## src/rtl/alu_digit_serial.sv

```systemverilog
// rtl/alu_digit_serial.sv - digit-serial ALU, one SLICE-bit slice per clock, LSB slice first
module alu_digit_serial #(
  parameter int WIDTH = 16,
  parameter int SLICE = 4
) (
  input  logic             clk,
  input  logic             reset,
  input  logic             in_valid,
  output logic             in_ready,
  input  logic [WIDTH-1:0] a,
  input  logic [WIDTH-1:0] b,
  input  logic [2:0]       select,
  input  logic             c_in,
  output logic             out_valid,
  input  logic             out_ready,
  output logic [WIDTH-1:0] out,
  output logic             c_out,
  output logic             zero,
  output logic             negative,
  output logic             overflow,
  output logic             busy
);

  localparam int N  = WIDTH / SLICE;
  localparam int IW = (N > 1) ? $clog2(N) : 1;
  localparam logic [WIDTH-1:0] SLICE_MASK = WIDTH'({SLICE{1'b1}});

  typedef enum logic [1:0] {IDLE, RUN, DONE} state_t;

  state_t           state;
  logic [WIDTH-1:0] a_r, b_r;
  logic [2:0]       sel_r;
  logic             carry;
  logic [IW-1:0]    idx;

  int               shamt;
  logic [WIDTH-1:0] a_sh, b_sh, next_out;
  logic [SLICE-1:0] as, bs, rs;
  logic [SLICE:0]   sum;
  logic             is_add, is_sub, last, a_msb, b_msb, r_msb;

  assign in_ready  = (state == IDLE);
  assign busy      = (state == RUN);
  assign out_valid = (state == DONE);
  assign zero      = ~|out;
  assign negative  = out[WIDTH-1];

  assign is_add = (sel_r == 3'b110);
  assign is_sub = (sel_r == 3'b101);
  assign last   = (idx == IW'(N - 1));
  assign a_msb  = a_r[WIDTH-1];
  assign b_msb  = b_r[WIDTH-1];
  assign r_msb  = rs[SLICE-1];

  // Slice datapath: SUB reuses the adder with inverted B and carry seeded to 1.
  always_comb begin
    shamt = int'(idx) * SLICE;
    a_sh  = a_r >> shamt;
    b_sh  = b_r >> shamt;
    as    = a_sh[SLICE-1:0];
    bs    = b_sh[SLICE-1:0];
    sum   = {1'b0, as} + {1'b0, (is_sub ? ~bs : bs)} + {{SLICE{1'b0}}, carry};
    case (sel_r)
      3'b001:         rs = ~as;
      3'b011:         rs = ~(as & bs);
      3'b100:         rs = ~(as | bs);
      3'b101, 3'b110: rs = sum[SLICE-1:0];
      default:        rs = as;
    endcase
    next_out = (out & ~(SLICE_MASK << shamt)) | (WIDTH'(rs) << shamt);
  end

  always_ff @(posedge clk) begin
    if (reset) begin
      state    <= IDLE;
      a_r      <= '0;
      b_r      <= '0;
      sel_r    <= '0;
      carry    <= 1'b0;
      idx      <= '0;
      out      <= '0;
      c_out    <= 1'b0;
      overflow <= 1'b0;
    end else begin
      case (state)
        IDLE: begin
          if (in_valid) begin
            a_r   <= a;
            b_r   <= b;
            sel_r <= select;
            idx   <= '0;
            carry <= (select == 3'b110) ? c_in : (select == 3'b101);
            state <= RUN;
          end
        end
        RUN: begin
          out   <= next_out;
          carry <= sum[SLICE];
          idx   <= idx + 1'b1;
          if (last) begin
            state    <= DONE;
            c_out    <= (is_add || is_sub) ? sum[SLICE] : 1'b0;
            overflow <= is_add ? ((a_msb == b_msb) && (r_msb != a_msb)) :
                        is_sub ? ((a_msb != b_msb) && (r_msb != a_msb)) : 1'b0;
          end
        end
        DONE: begin
          if (out_ready) state <= IDLE;
        end
        default: state <= IDLE;
      endcase
    end
  end

endmodule

```

## config.mk

```make
export PLATFORM = ihp-sg13g2
export DESIGN_NAME = alu_digit_serial
export DESIGN_NICKNAME = d
export VERILOG_FILES = /design/src/rtl/alu_digit_serial.sv
export SDC_FILE = /design/constraint.sdc
export NUM_CORES = 1
export LEC_CHECK = 0
export BUFFER_PORTS_ARGS = -buffer_cell sg13g2_buf_2
export CAP_MARGIN = 10
export CORE_ASPECT_RATIO = 1.4
export CORE_MARGIN = 20
export CORE_UTILIZATION = 40
export DETAILED_ROUTE_END_ITERATION = 16
export GPL_TIMING_DRIVEN = 0
export RECOVER_POWER = 100
export SLEW_MARGIN = 10
export SYNTH_ARGS = -nofsm -noshare
export SYNTH_HDL_FRONTEND = slang
export SYNTH_SLANG_ARGS = --single-unit
```

## constraint.sdc

```tcl
create_clock -name clk -period 5.3 [get_ports clk]
set_input_delay 0.53 -clock clk [delete_from_list [all_inputs] [get_ports clk]]
set_output_delay 0.53 -clock clk [all_outputs]
set_load 0.005 [all_outputs]
```

==> results of run 1 <==
[cells in the mapped netlist, types with 9 or more instances]
cell | instances | area [µm²]
a21oi_1 | 52 | 472
o21ai_1 | 27 | 245
nand3_1 | 9 | 81.6
nand2_1 | 90 | 653
buf_1 | 24 | 174
nor3_1 | 25 | 227
inv_1 | 10 | 54.4
nand2b_1 | 10 | 90.7
a221oi_1 | 9 | 131
buf_2 | 9 | 81.6
nor2_1 | 36 | 261
dfrbpq_1 | 58 | 2840
[how the worst max path moves through the flow]
| stage | from | endpoint | slack, ns | cells after the start |
|---|---|---|---|---|
| finish | idx[0] | out[6] | 1.89 | 14 |
| global route | idx[0] | out[6] | 1.61 | 14 |
| floorplan | idx[0] | out[2] | 3.51 | 12 |
| detailed placement | idx[0] | out[6] | 2.87 | 14 |
| global placement | idx[0] | out[14] | 3.24 | 12 |
| CTS | idx[0] | out[6] | 2.84 | 14 |
[kinds of logic after synthesis]
logic type / count (synthesis)
AO/OA/AOI/OAI: 98
XOR/XNOR: 7
other: 1
buffers and inverters: 51
flip-flops: 58
AND/OR/NAND/NOR: 215
multiplexers: 12
[flip-flops by register name, indices dropped and copies added, names as in the netlist]
register	cells
c_out	1
sel_r	3
out	16
a_r	16
overflow	1
carry	1
b_r	16
idx	2
state	2
[worst min-delay path, cell delays in order, from the launching register on]
cell	delay, ns
dfrbpq_1	0.17
nand2_1	0.04
a21oi_1	0.05
[layer usage]
layer | up-vias | share of wire | wire length (µm) | GRT usage
Metal1 | 1851 | - | - | -
Metal2 | 1543 | 0.54 | 7840 | 0.192
Metal3 | 105 | 0.40 | 5810 | 0.106
Metal4 | 0 | 0.053 | 760 | 0.00325
Metal5 | - | 0 | 0 | 0
[cell usage in the layout (no fill, tap or decap), types with 7 or more instances in the layout]
cell type / Yosys / final
a221oi_1: 9 / 9
o21ai_1: 27 / 27
mux4_1: 7 / 7
buf_2: 9 / 46
xnor2_1: 7 / 7
buf_1: 24 / 80
nor3_1: 25 / 25
dfrbpq_1: 58 / 58
nand2b_1: 10 / 10
tiehi: 1 / 58
nand3_1: 9 / 9
a21oi_1: 52 / 52
nor2_1: 36 / 36
buf_16: 1 / 16
nand2_1: 90 / 90
inv_1: 10 / 16
[cell type report]
type / instances / area share
Timing Repair Buffer: 91 / 0.0862
Multi-Input combinational cell: 332 / 0.385
Sequential cell: 58 / 0.336
Tie cell: 58 / 0.0497
Inverter: 10 / 0.00643
Clock inverter: 6 / 0.00386
Clock buffer: 17 / 0.0886
Buffer: 41 / 0.0446
[power groups by stage]
stage	Clock, mW	Sequential, mW	Combinational (mW)
floorplan	0	0.629	0.0945
global placement	0	0.632	0.132
detailed placement	0	0.632	0.140
CTS	0.633	0.627	0.141
global route	0.654	0.628	0.152
finish	0.623	0.627	0.135
[through the flow]
step                      cell area [µm²]  worst slack (ns)  hold WS, ns
final                                8460              1.89        0.295
after floorplan                      7030              3.51        0.275
after global routing                 8460              1.61        0.315
after global placement               7590              3.24        0.286
after detailed placement             7800              2.87        0.293
after CTS                            8590              2.84        0.301
==> flow_summary.ini, run 1 <==
[outcome]
status = finished, violations left
violations = max-fanout violations

[worst_setup_path]
worst_r2r_path_depth = 14
cp_top_family = buffers and inverters
critPathBufInv = 6
crit_chain = buf_1 > mux4_1 > buf_1 > dlygate4sd3_1 > buf_1 > a221oi_1 > a221oi_1 > o21ai_1 > dlygate4sd3_1 > buf_1 > mux2_1 > o21ai_1 > a221oi_1 > nor3_2
worstSetupPathType = flip-flop to flip-flop
required_ns = 5.46
r2r_start = idx[0]
max_stage_delay_ns = 0.46
slowest_stage = dlygate4sd3_1
ff2ff_setup_slack_ns = 1.89
critPathLaunchType = flip-flop
worst_ep_arrival_time_ns = 3.56
crit_top_cell = buf_1
end_kind = flip-flop
crit_fanout = 8
r2r-end = out[6]

[cts]
cts_buffer_depth = 2
ctsResizeCount = 0
postCtsSetupBuffers = 0
numCtsBuffers = 17
clk_root_buffer_cell = buf_8
clock-sinks = 58
cts_tree = built
clk_latency_ns = 0.30
cts.htree.levels = 4
clk_pin_slew_ns = 0.03
ctsHoldBuffers = 0

[sta]
final_hold_viol_count = 0
setup_viol = 0
period_minus_slack_ns = 3.41
fin_skew_ns = 0.0113
rsz0062_at_grt = false
period_share = 0.643
tightest_slew_ns = 0.529
max_freq_mhz = 294
relSlewSlack = 0.789
drv_fanout = 1
finalSetupTns_ns = 0
finalMaxSlewViolations = 0

[placed_design]
portBuffers = 61
hpwl_um = 11700
gp_congestion = 0.534
dp_cells = 590

[layout]
multi_input_area_um2 = 3260
regArea_um2 = 2840
utilization = 0.529
diodes = 0
fillCellCount = 954
drive_gt1_frac = 0.117
syn_to_final_growth_pct = 27.9
final_cells = 613
nNetsFinal = 649

[synth]
synthXorXnorAreaFrac = 0.0154
dominantRegCellSynth = dfrbpq_1
netlist_area_um2 = 6620
synthDistinctLibCells = 33
muxShareOfSynthArea = 0.0540
ys_warn_count = 1
synth.ff_latch_count = 58
synth_seq_area_share = 0.429
synthCells = 442
synth-compound-area-share = 0.146
synth_comb_area_leader = simple AND/OR/NAND/NOR gates
yosys.area_share.simple = 0.278
syn_area_per_cell_um2 = 15.0

[worst_hold_path]
hold_path.startpoint = c_out
min_to = c_out
hp-class = flip-flop to flip-flop
holdPathStages = 2

[route]
num_vias = 3499
drtAntennaViolNets = 0
routed_wl_um = 14400
wl_per_cell_um = 23.5
drt-initial-drc-count = 200
avgViaCountPerCell = 5.71
drtPass1Iterations = 4
drc_errors = 0

[power_and_ir_drop]
intPower_mw = 1.13
ir_drop_mv = 2.85
p_sw_uw = 253
total_power_mw = 1.38
clkPwrFrac = 0.450
pwr-share-comb = 0.097
power_density_nw_per_um2 = 164
p_sw_frac = 0.183
p_leak_nw = 511
seqPwrFrac = 0.453

[die]
initial_core_util = 0.414
dieHeight_um = 192
core_um2 = 16000
fp-row-count = 39
die_x_um = 149
die_area_um2 = 28600
io_pins = 63
taps = 0

[grt]
grt_pass1_vias = 3629
overflow = 0
grt_max_degree = 17
grt_pass1_wl_um = 23000
gr-usage-all-layers = 0.0725
antenna_found_initial = 0

[run]
drv_cap = 0
(Power assumes the default switching activity.)
==> run 2: changes to the inputs <==
==> constraint.sdc (replaced) <==
create_clock -name clk -period 3.2 [get_ports clk]
set_input_delay 0.32 -clock clk [delete_from_list [all_inputs] [get_ports clk]]
set_output_delay 0.32 -clock clk [all_outputs]
set_load 0.005 [all_outputs]
==> flow_summary.ini, run 2 (synthesis gave the netlist of run 1 again) <==
[outcome]
status = finished, violations left
violations = max-fanout violations

[worst_setup_path]
crit_fanout = 8
max_stage_delay_ns = 0.25
critPathBufInv = 6
critPathLaunchType = flip-flop
required_ns = 3.36
worstSetupPathType = flip-flop to flip-flop
end_kind = flip-flop
slowest_stage = mux4_1
cp_top_family = buffers and inverters
crit_chain = buf_16 > mux4_1 > buf_1 > buf_8 > buf_1 > a221oi_1 > a221oi_1 > o21ai_1 > buf_8 > buf_1 > mux2_1 > o21ai_1 > a221oi_1 > nor3_2
setup.worst_path.start = idx[0]
r2r_start = idx[0]
worst_ep_arrival_time_ns = 2.66

[die]
core_um2 = 16000
die_x_um = 149
io_pins = 63
die_area_um2 = 28600
taps = 0
initial_core_util = 0.414
dieHeight_um = 192
fp-row-count = 39

[cts]
cts_tree = built
ctsResizeCount = 0
postCtsSetupBuffers = 0
numCtsBuffers = 17
clock-sinks = 58
clk_latency_ns = 0.30
cts.htree.levels = 4
clk_root_buffer_cell = buf_8
ctsHoldBuffers = 0
clk_pin_slew_ns = 0.03
cts_buffer_depth = 2

[layout]
drive_gt1_frac = 0.122
layout_commonest_cell = nand2_1
top_regs = a_r: 16 flops, b_r: 16 flops, out: 16 flops
layout_common_cells = nand2_1, buf_1, dfrbpq_1, tiehi, a21oi_1
nNetsFinal = 649
syn_to_final_growth_pct = 28.6
fillCellCount = 949
diodes = 0

[worst_hold_path]
hp-class = primary input to flip-flop
hold_path.startpoint = a[8]

[grt]
gr-usage-all-layers = 0.0725
grt_pass1_wl_um = 23000
antenna_found_initial = 0
overflow = 0
grt_max_degree = 17
grt_pass1_vias = 3629

[sta]
rsz0062_at_grt = false
period_share = 0.780
period_minus_slack_ns = 2.50
final_hold_viol_count = 0
tightest_slew_ns = 0.535
finalMaxSlewViolations = 0
max_freq_mhz = 400
relSlewSlack = 0.786
setup_viol = 0
drv_fanout = 1
fin_skew_ns = 0.0112
finalSetupTns_ns = 0

[route]
wl_per_cell_um = 23.5
drt-initial-drc-count = 201
routed_wl_um = 14400
avgViaCountPerCell = 5.72
num_vias = 3508
drc_errors = 0
drtAntennaViolNets = 0
drtPass1Iterations = 4

[power_and_ir_drop]
power_density_nw_per_um2 = 270
p_leak_nw = 510
total_power_mw = 2.30
ir_drop_mv = 4.72

[placed_design]
portBuffers = 61
hpwl_um = 11700
gp_congestion = 0.534

[run]
drv_cap = 0
-- run 2: cell types whose count changed in the layout (fill, tap and decap cells not counted) --
cell,previous run,this run
buf_1,80,79
buf_16,16,17
buf_8,3,5
dlygate4sd3_1,2,0
-- run 2: worst reg2reg max path, stage by stage, from the launching register on --
cell and delay (ns):
dfrbpq_1 0.21, buf_16 0.10, mux4_1 0.25, buf_1 0.16
buf_8 0.11, buf_1 0.14, a221oi_1 0.16, a221oi_1 0.07
o21ai_1 0.21, buf_8 0.13, buf_1 0.16, mux2_1 0.20
o21ai_1 0.19, a221oi_1 0.16, nor3_2 0.10
-- run 2: final cells by class --
cell class	count	area (µm²)	share of cell area
buffer	41	430	0.0505
clock buffer	17	749	0.0880
clock inverter	6	32.7	0.00384
inverter	10	54.4	0.00639
multi-input combinational	332	3260	0.382
sequential	58	2840	0.334
tie	58	421	0.0494
timing repair buffer	91	729	0.0857
-- run 2: metrics by stage --
stage,hold WS (ns),utilization,worst slack (ns),area (µm²),instances
after floorplan,0.275,-,1.41,7030,499
after global placement,0.286,0.474,1.14,7590,560
after detailed placement,0.293,0.488,0.773,7800,590
after CTS,0.186,0.537,0.741,8590,613
after global routing,0.181,0.532,0.453,8510,613
final,0.198,0.532,0.703,8510,613
-- run 2: layer usage --
layer / wire [µm] / up-vias / track usage
Metal5: 0 / - / 0
Metal4: 665 / 0 / 0.00325
Metal2: 7930 / 1563 / 0.192
Metal1: - / 1854 / -
Metal3: 5810 / 91 / 0.106
-- run 2: worst paths after layout --
check	cells after the start	to	slack (ns)
max	14	out[6]	0.70
min	3	a_r[8]	0.20
max reg2reg	14	out[6]	0.70
min reg2reg	2	c_out	0.30
-- run 2: power by group --
group / total [mW] / internal (mW) / switching (mW)
combinational: 0.227 / 0.0987 / 0.128
sequential: 1.04 / 1.03 / 0.0130
clock: 1.03 / 0.752 / 0.280
total: 2.30 / 1.88 / 0.422
